$ cat src/rtl/retire_trace_buffer.sv
// retire_trace_buffer
//   Captures retire records from the RV32I pipeline into a circular buffer.
//   A debug host drains the records over a first-word-fall-through read port.
//   Capture starts after arming. It can optionally wait for a PC match, and it
//   stops when commanded.
//
// Ports
//   clk_i, rst_i          clock, synchronous active-high reset
//   update_i + fields     retire strobe and the retired record fields
//   arm_i, stop_i, clr_i  session control pulses
//   trig_en_i, trig_pc_i  optional PC-match trigger
//   rec_valid_o/ready_i   read handshake; rec_* present the head record
//   state_o, count_o, overflow_o, drop_cnt_o, retired_cnt_o   status
//
// Handshake: a record transfers on a rising edge where rec_valid_o and
// rec_ready_i are both high. rec_valid_o never depends on rec_ready_i. The
// head fields stay stable while rec_valid_o=1 and rec_ready_i=0.
module retire_trace_buffer #(
  parameter int XLEN  = 32,
  parameter int DEPTH = 16
) (
  input  logic                     clk_i,
  input  logic                     rst_i,
  input  logic                     update_i,
  input  logic [XLEN-1:0]          pc_i,
  input  logic [XLEN-1:0]          instr_i,
  input  logic [4:0]               reg_addr_i,
  input  logic [XLEN-1:0]          reg_data_i,
  input  logic [XLEN-1:0]          mem_addr_i,
  input  logic [XLEN-1:0]          mem_data_i,
  input  logic                     mem_wrt_i,
  input  logic                     arm_i,
  input  logic                     stop_i,
  input  logic                     clr_i,
  input  logic                     trig_en_i,
  input  logic [XLEN-1:0]          trig_pc_i,
  output logic                     rec_valid_o,
  input  logic                     rec_ready_i,
  output logic [XLEN-1:0]          rec_pc_o,
  output logic [XLEN-1:0]          rec_instr_o,
  output logic [XLEN-1:0]          rec_rd_data_o,
  output logic [XLEN-1:0]          rec_mem_addr_o,
  output logic [XLEN-1:0]          rec_mem_data_o,
  output logic [4:0]               rec_rd_o,
  output logic                     rec_mem_wrt_o,
  output logic [1:0]               state_o,
  output logic [$clog2(DEPTH):0]   count_o,
  output logic                     overflow_o,
  output logic [15:0]              drop_cnt_o,
  output logic [31:0]              retired_cnt_o
);

  localparam int AW = $clog2(DEPTH);
  localparam int CW = AW + 1;

  typedef struct packed {
    logic [XLEN-1:0] pc;
    logic [XLEN-1:0] instr;
    logic [4:0]      rd;
    logic [XLEN-1:0] rd_data;
    logic [XLEN-1:0] mem_addr;
    logic [XLEN-1:0] mem_data;
    logic            mem_wrt;
  } rec_t;

  typedef enum logic [1:0] {
    S_IDLE  = 2'b00,
    S_ARMED = 2'b01,
    S_RUN   = 2'b10
  } state_t;

  state_t          state_q;
  rec_t            mem_q [DEPTH];
  logic [AW-1:0]   wr_ptr_q, wr_ptr_d;
  logic [AW-1:0]   rd_ptr_q, rd_ptr_d;
  logic [CW-1:0]   count_q, count_d;
  logic            ovf_q, ovf_d;
  logic [15:0]     drop_q, drop_d;
  logic [31:0]     ret_q, ret_d;

  logic trig_hit, push, pop, full, wr_en, drop;
  rec_t rec_in, head;

  assign rec_in = '{pc: pc_i, instr: instr_i, rd: reg_addr_i, rd_data: reg_data_i,
                    mem_addr: mem_addr_i, mem_data: mem_data_i, mem_wrt: mem_wrt_i};

  always_comb begin
    trig_hit = (state_q == S_ARMED) && update_i && (pc_i == trig_pc_i);
    full     = (count_q == CW'(DEPTH));
    // clr_i discards any same-cycle traffic. stop_i ends capture immediately,
    // but draining still proceeds.
    pop      = (count_q != '0) && rec_ready_i && !clr_i;
    push     = update_i && !stop_i && !clr_i && ((state_q == S_RUN) || trig_hit);
    // A full buffer accepts a new record only when a pop frees a slot this cycle.
    wr_en    = push && (!full || pop);
    drop     = push && full && !pop;

    wr_ptr_d = wr_ptr_q;
    rd_ptr_d = rd_ptr_q;
    count_d  = count_q;
    ovf_d    = ovf_q;
    drop_d   = drop_q;
    ret_d    = ret_q + 32'(update_i);
    if (clr_i) begin
      wr_ptr_d = '0;
      rd_ptr_d = '0;
      count_d  = '0;
      ovf_d    = 1'b0;
      drop_d   = '0;
      ret_d    = '0;
    end else begin
      if (wr_en) wr_ptr_d = wr_ptr_q + AW'(1);
      if (pop)   rd_ptr_d = rd_ptr_q + AW'(1);
      count_d = count_q + CW'(wr_en) - CW'(pop);
      if (drop) begin
        ovf_d = 1'b1;
        if (drop_q != 16'hFFFF) drop_d = drop_q + 16'd1;
      end
    end
  end

  // Session FSM. clr_i freezes the state. stop_i overrides both arm and trigger.
  always_ff @(posedge clk_i) begin
    if (rst_i) begin
      state_q <= S_IDLE;
    end else if (!clr_i) begin
      if (stop_i) begin
        state_q <= S_IDLE;
      end else begin
        case (state_q)
          S_IDLE:  if (arm_i)    state_q <= trig_en_i ? S_ARMED : S_RUN;
          S_ARMED: if (trig_hit) state_q <= S_RUN;
          S_RUN:   state_q <= S_RUN;
          default: state_q <= S_IDLE;
        endcase
      end
    end
  end

  always_ff @(posedge clk_i) begin
    if (rst_i) begin
      wr_ptr_q <= '0;
      rd_ptr_q <= '0;
      count_q  <= '0;
      ovf_q    <= 1'b0;
      drop_q   <= '0;
      ret_q    <= '0;
    end else begin
      wr_ptr_q <= wr_ptr_d;
      rd_ptr_q <= rd_ptr_d;
      count_q  <= count_d;
      ovf_q    <= ovf_d;
      drop_q   <= drop_d;
      ret_q    <= ret_d;
    end
  end

  // The record storage needs no reset. Slots are read only when count says so.
  always_ff @(posedge clk_i) begin
    if (wr_en && !rst_i) mem_q[wr_ptr_q] <= rec_in;
  end

  assign head           = mem_q[rd_ptr_q];
  assign rec_valid_o    = (count_q != '0);
  assign rec_pc_o       = head.pc;
  assign rec_instr_o    = head.instr;
  assign rec_rd_o       = head.rd;
  assign rec_rd_data_o  = head.rd_data;
  assign rec_mem_addr_o = head.mem_addr;
  assign rec_mem_data_o = head.mem_data;
  assign rec_mem_wrt_o  = head.mem_wrt;
  assign state_o        = state_q;
  assign count_o        = count_q;
  assign overflow_o     = ovf_q;
  assign drop_cnt_o     = drop_q;
  assign retired_cnt_o  = ret_q;

endmodule

$ cat config.mk
export PLATFORM = asap7
export DESIGN_NAME = retire_trace_buffer
export DESIGN_NICKNAME = d
export VERILOG_FILES = /design/src/rtl/retire_trace_buffer.sv
export SDC_FILE = /design/constraint.sdc
export NUM_CORES = 2
export LEC_CHECK = 0
export BUFFER_PORTS_ARGS = -buffer_cell BUFx4_ASAP7_75t_R
export CORE_MARGIN = 1
export CORE_UTILIZATION = 55
export CORNER = BC
export CTS_CLUSTER_DIAMETER = 8
export DETAILED_ROUTE_END_ITERATION = 16
export GPL_TIMING_DRIVEN = 0
export PLACE_DENSITY_LB_ADDON = 0.1
export SYNTH_ARGS = -nofsm -noshare
export SYNTH_HDL_FRONTEND = slang
export SYNTH_SLANG_ARGS = --single-unit
$ cat constraint.sdc
# times in ps, capacitances in fF
create_clock -name clk_i -period 440 [get_ports clk_i]
set_input_delay 44 -clock clk_i [delete_from_list [all_inputs] [get_ports clk_i]]
set_output_delay 44 -clock clk_i [all_outputs]
set_load 3 [all_outputs]
* Yosys cells after proc, flatten, opt, wreduce, memory -nomap -nowiden
Memories as Yosys holds them, arrays and structs flattened. A register that Yosys moved wholly into a read port is not among the register bits. Index checks and enable logic that the tools add are counted.
Storage, ports and cells: output and inout bits 223, word-level logic and storage cells 54, bits in read-only memories 0, bits in latches 0, memories 1, register bits after elaboration 64, bits in writable memories 2656, bits of input ports 206
Operators by class: magnitude comparators 0, mux-type cells 9, $mul 0, divide/modulo/power cells 0, add/subtract/negate cells 6, eq/ne operators 7, bitwise operators 1, shifts and indexed selects 0, reductions and logical operators 23
Memory list:
- mem_q | depth 16, width 166, rd ports 1, clocked after memory_dff 1, write ports 1, line 73 | rec_t mem_q [DEPTH];
Operators by type and width (number):
- $add A32 B1 Y32 | 1
- $eq A32 B32 Y1 | 1
- $add A16 B1 Y16 const B | 1
- $ne A16 B16 Y1 const B | 1
- $logic_and A1 B1 Y1 | 11
- $add A4 B1 Y4 const B | 2
- $mux W2 | 4
- $mux W4 | 2
- $ne A3 B3 Y1 const B | 2
- $pmux W2 S3 | 1
- $add A5 B1 Y5 | 1
- $eq A5 B5 Y1 const B | 1
- $logic_not A1 Y1 | 5
- $reduce_bool A5 Y1 | 1
- $sub A5 B1 Y5 | 1
- $reduce_and A3 Y1 | 1
- $eq A2 B1 Y1 const B | 1
- $eq A2 B2 Y1 const B | 1
- $logic_not A2 Y1 | 1
- $logic_or A1 B1 Y1 | 2
- $mux W1 | 2
- $reduce_and A2 Y1 | 1
- $reduce_or A2 Y1 | 1
- $not A1 Y1 | 1

* Depth between registers and ports, before layout
word-level depth 9, mapped depth 14

* Worst setup path before layout
OpenSTA, ideal clock, no wires.
kind input port to flip-flop, start input pc_i[13], end register count_q[4] (netlist: count_o[4]), required time 425.0 ps, path buffers 2, stages 14, data arrival time 336.0 ps, slack 89.0 ps, cells stage by stage BUFx2 -> XNOR2x2 -> AND4x1 -> AND4x1 -> AND4x1 -> AO22x2 -> BUFx6f -> AND3x1 -> OAI21x1 -> FAx1 -> AND2x2 -> AO32x1 -> XNOR2x2 -> AND2x2
Between the ends: longest elaborated chain between the ends 7
RTL lines:
- start: declaration | line 25 | input logic [XLEN-1:0] pc_i,
- $eq A32 B32 Y1 | line 88 | trig_hit = (state_q == S_ARMED) && update_i && (pc_i == trig_pc_i);
- $logic_and A1 B1 Y1 | line 88
- $logic_or A1 B1 Y1 | line 93 | push = update_i && !stop_i && !clr_i && ((state_q == S_RUN) || trig_hit);
- $logic_and A1 B1 Y1 | line 93
- $logic_and A1 B1 Y1 | line 95 | wr_en = push && (!full || pop);
- $add A5 B1 Y5 | line 114 | count_d = count_q + CW'(wr_en) - CW'(pop);
- $sub A5 B1 Y5 | line 114
- end signal: assignment | line 151 | count_q <= count_d;
- end: declaration | line 76 | logic [CW-1:0] count_q, count_d;
No other way between the ends. A chain may end at the register's enable or synchronous reset.

==> impl_metrics.csv <==
group,metric,value,unit
run_status,status,"complete, but fails checks",
run_status,violations,"negative setup slack",
worst_setup_path,critPathBufInv,5,
floorplan,fp.dieH,59.72,µm
worst_setup_path,cp-endpoint,"rec_mem_data_o[15]",
synthesis,syn-cell-area,1833,µm²
floorplan,die-area,3567,µm²
sta,min_period_over_period,1.036,
synthesis,yosys.area.top_type_share,0.4335,
placed_design,place.gp.congestion,0.7124,
floorplan,start_util,0.5525,
worst_setup_path,crit_path_max_fanout,10,
global_route,grt_pass1_vias,131036,
detailed_routing,drtPass1Iterations,6,
synthesis,ys_seq_elements,2724,
power_and_ir_drop,p_sw,5.128,mW
detailed_routing,drt_wl_total,79200,µm
worst_setup_path,start_kind,"register",
synthesis,synth_seq_area_share,0.4335,
worst_setup_path,ff2ff_path_depth,12,
clock_network,max-clock-path-buffers,4,
global_route,track_usage,0.2540,
detailed_routing,wire_per_inst,4.664,µm
sta,finClkSkew,11.20,ps
global_route,grtUsagem2,0.4880,
floorplan,pin_count,429,
power_and_ir_drop,intPower,16.69,mW
worst_setup_path,critPathCaptureType,"output port",
detailed_routing,drt-m2-wl,21240,µm
clock_network,cts_sinks,2724,
sta,worst_pin_slew,127.8,ps
detailed_routing,vias,159302,
power_and_ir_drop,combinationalPowerShare,0.086,
cells_and_area,n_antenna_cell,0,
detailed_routing,dr_wl_m3,33360,µm
worst_setup_path,crit_type,"reg -> out",
synthesis,syn_avg_cell_area,0.1257,µm²
global_route,grt-busiest-layer,"M2",
power_and_ir_drop,powerDensity,10410,nW/µm²
sta,rsz0062_at_grt,"yes",
placed_design,place_hpwl,53640,µm
sta,holdWs,10.70,ps
worst_setup_path,reg2reg_from,"state_o[0]",
sta,timing.final.ws_setup,-15.78,ps
sta,layout_min_cycle_time,455.8,ps
synthesis,syn-num-nets,14791,
cells_and_area,layout_common_cells,"AO21x1 (3119), DFFHQNx1 (2721), NOR2x1 (2327), BUFx2 (1721), NAND2x1 (1061)",
worst_setup_path,cp_cell_sequence,"BUFx6f > BUFx4f > BUFx12f > BUFx6f > OA211x2 > AOI21x1 > AO21x1 > AO21x1 > BUFx4",
worst_setup_path,crit_path_top_delay_cell,"DFFHQNx2",
synthesis,synth_area_leaders,"DFFHQNx1 (43%), AO21x1 (15%), NOR2x1 (11%)",
placed_design,io_buffers,399,
worst_setup_path,max_stage_delay,54,ps
worst_setup_path,worst_ep_required_time,396,ps
detailed_routing,m4_length,17270,µm
clock_network,root_buffer,"BUFx16f",
synthesis,yosys_warnings,1,
cells_and_area,final_common_cell,"AO21x1",
cells_and_area,drive_above_1_share,0.3139,
detailed_routing,routed_via_density,9.382,
cells_and_area,syn_to_final_growth,14.40,%
worst_hold_path,hold_class,"in -> reg",
synthesis,postSynthCellCount,14584,
synthesis,ys.flop_type,"DFFHQNx1",
detailed_routing,drtIter0Drc,4565,
synthesis,synth.distinct_cells,36,
cells_and_area,nets,16406,
detailed_routing,antenna_left,0,
clock_network,cts_tree,"built",
floorplan,die_w,59.72,µm
power_and_ir_drop,power_frac_seq,0.442,
synthesis,async_flop_share,0,
sta,max_freq,2.194,GHz
global_route,grt_first_pass_wirelength,101600,µm
worst_setup_path,cp.depth,9,
detailed_routing,drc_errors,0,
worst_setup_path,rrSetupSlack,38,ps
worst_setup_path,timing.rr.end,"mem_q[15][150]",
power_and_ir_drop,p_leak,1565,nW
power_and_ir_drop,peakVddDrop,0.005596,V
global_route,grt-ovfl-total,0,
floorplan,row_count,213,
clock_network,clk_latency,112,ps
sta,setup_violations,74,
worst_setup_path,crit_arrival,412,ps
clock_network,cts_buffers,174,
worst_setup_path,crit_family,"buffers and inverters",
global_route,grt_start_max_net_pins,27,
sta,hold_viol,0,
placed_design,dp_slack,3.753,ps
floorplan,core_area,3317,µm²
cells_and_area,fillers,17080,
global_route,groute.layer.m4.usage,0.1838,
sta,drv_slew,0,
flow_run,drv_cap,0,
power_and_ir_drop,power_frac_clock,0.472,
clock_network,clk_pin_slew,17,ps
synthesis,synth_top_area_cell,"DFFHQNx1",
global_route,use_m3,0.4609,
sta,maxSlewHeadroom,0.6006,
clock_network,cts_htree_levels,4,
power_and_ir_drop,swShare,0.2350,
## cell families (layout without fill, tap and decap cells)
family | Yosys count | in the layout | synth area share
DFF | 2724 | 2724 | 0.4335
AOI/OAI and AO/OA | 4807 | 4807 | 0.2537
adders and majority gates | 1 | 1 | 0.0001114
and+or+nand+nor | 4685 | 4685 | 0.2241
xor gates and xnor gates | 33 | 33 | 0.002920
buffers and inverters | 2334 | 4089 | 0.08567
## through the flow
step,cell area [µm²],cells,utilization,setup TNS (ps),power [mW]
floorplan,1833,14584,-,0,11.05
global placement,1892,15624,0.5704,0,11.64
detailed placement,1892,15624,0.5704,0,11.65
CTS,2095,16977,0.6317,-93.58,21.66
global route,2096,16980,0.6321,-79.79,22.00
finish,2096,16980,0.6321,-279.9,21.82
## power by group through the flow
stage,Combinational [mW],Clock (mW),Sequential [mW]
detailed placement,1.66,0,9.99
finish,1.88,10.3,9.65
CTS,1.84,10.2,9.66
global route,1.91,10.4,9.65
floorplan,1.08,0,9.97
global placement,1.66,0,9.98
## layer usage
| layer | vias up | part of all wire |
|---|---|---|
| M2 | 84842 | 0.27 |
| M6 | 102 | 0.013 |
| M5 | 586 | 0.073 |
| M1 | 51412 | - |
| M3 | 18861 | 0.42 |
| M4 | 3499 | 0.22 |
| M7 | - | 0.0065 |
## worst min path at each step
stage	start	endpoint	slack, ps	cells after the start
3_5_place_dp	mem_q[7][145]	mem_q[7][145]	38	1
2_1_floorplan	mem_q[7][145]	mem_q[7][145]	34	1
3_3_place_gp	mem_q[10][120]	mem_q[10][120]	38	1
5_1_grt	mem_wrt_i	mem_q[12][0]	12	6
6_report	reg_data_i[28]	mem_q[12][93]	11	6
4_1_cts	mem_data_i[10]	mem_q[13][11]	0.06	7
## Yosys cell counts (12+ instances only)
cell      instances
XNOR2x2          28
BUFx12f          44
OR4x1            12
OR2x2           224
AND4x1           18
BUFx4f           41
BUFx6f           24
OA211x2         980
DFFHQNx1       2724
AO21x1         3119
NOR2x1         2327
AOI21x1          52
NAND2x1        1061
BUFx3           206
BUFx2          1047
AOI211x1         12
AND2x2          335
AND3x1          194
INVx1           967
OA21x2          425
OR3x1           500
OAI21x1         189
## state kept, by name, indices dropped and copies added (netlist names), named ones only
register,flops
wr_ptr_q,4
overflow_o,1
count_o,5
state_o,2
rd_ptr_q,4
mem_q,2656
retired_cnt_o,32
drop_cnt_o,16
## layout make-up
type	count	area (µm²)	area share
inverter	968	42.49	0.02027
multi-input combinational	9526	881.6	0.4205
sequential	2724	794.4	0.3789
tap	641	18.69	0.008916
timing repair buffer	1440	117.7	0.05615
buffer	1365	133.3	0.06357
clock buffer	222	86.53	0.04128
clock inverter	94	21.77	0.01038
## worst register-to-register path: stages (launching register included)
cell	delay (ps)
DFFHQNx1	34
BUFx2	22
INVx2	14
AND3x1	24
AND4x1	23
AND4x1	33
AOI22x1	26
OR4x1	34
BUFx2	31
BUFx2	60
BUFx3	45
NAND2x1	29
OA21x2	18
## timing repair
action / 4_1_cts / 5_1_grt
setup endpoints to repair: 166 / 36
gates cloned: 11 / 1
hold buffers: 1009 / 0
setup buffers: 18 / 2
pin swaps: 32 / 13
gates resized for setup: 761 / 26
endpoints found under the hold margin: 2719 / 0
No activity file was read; power rests on OpenSTA's default activity.
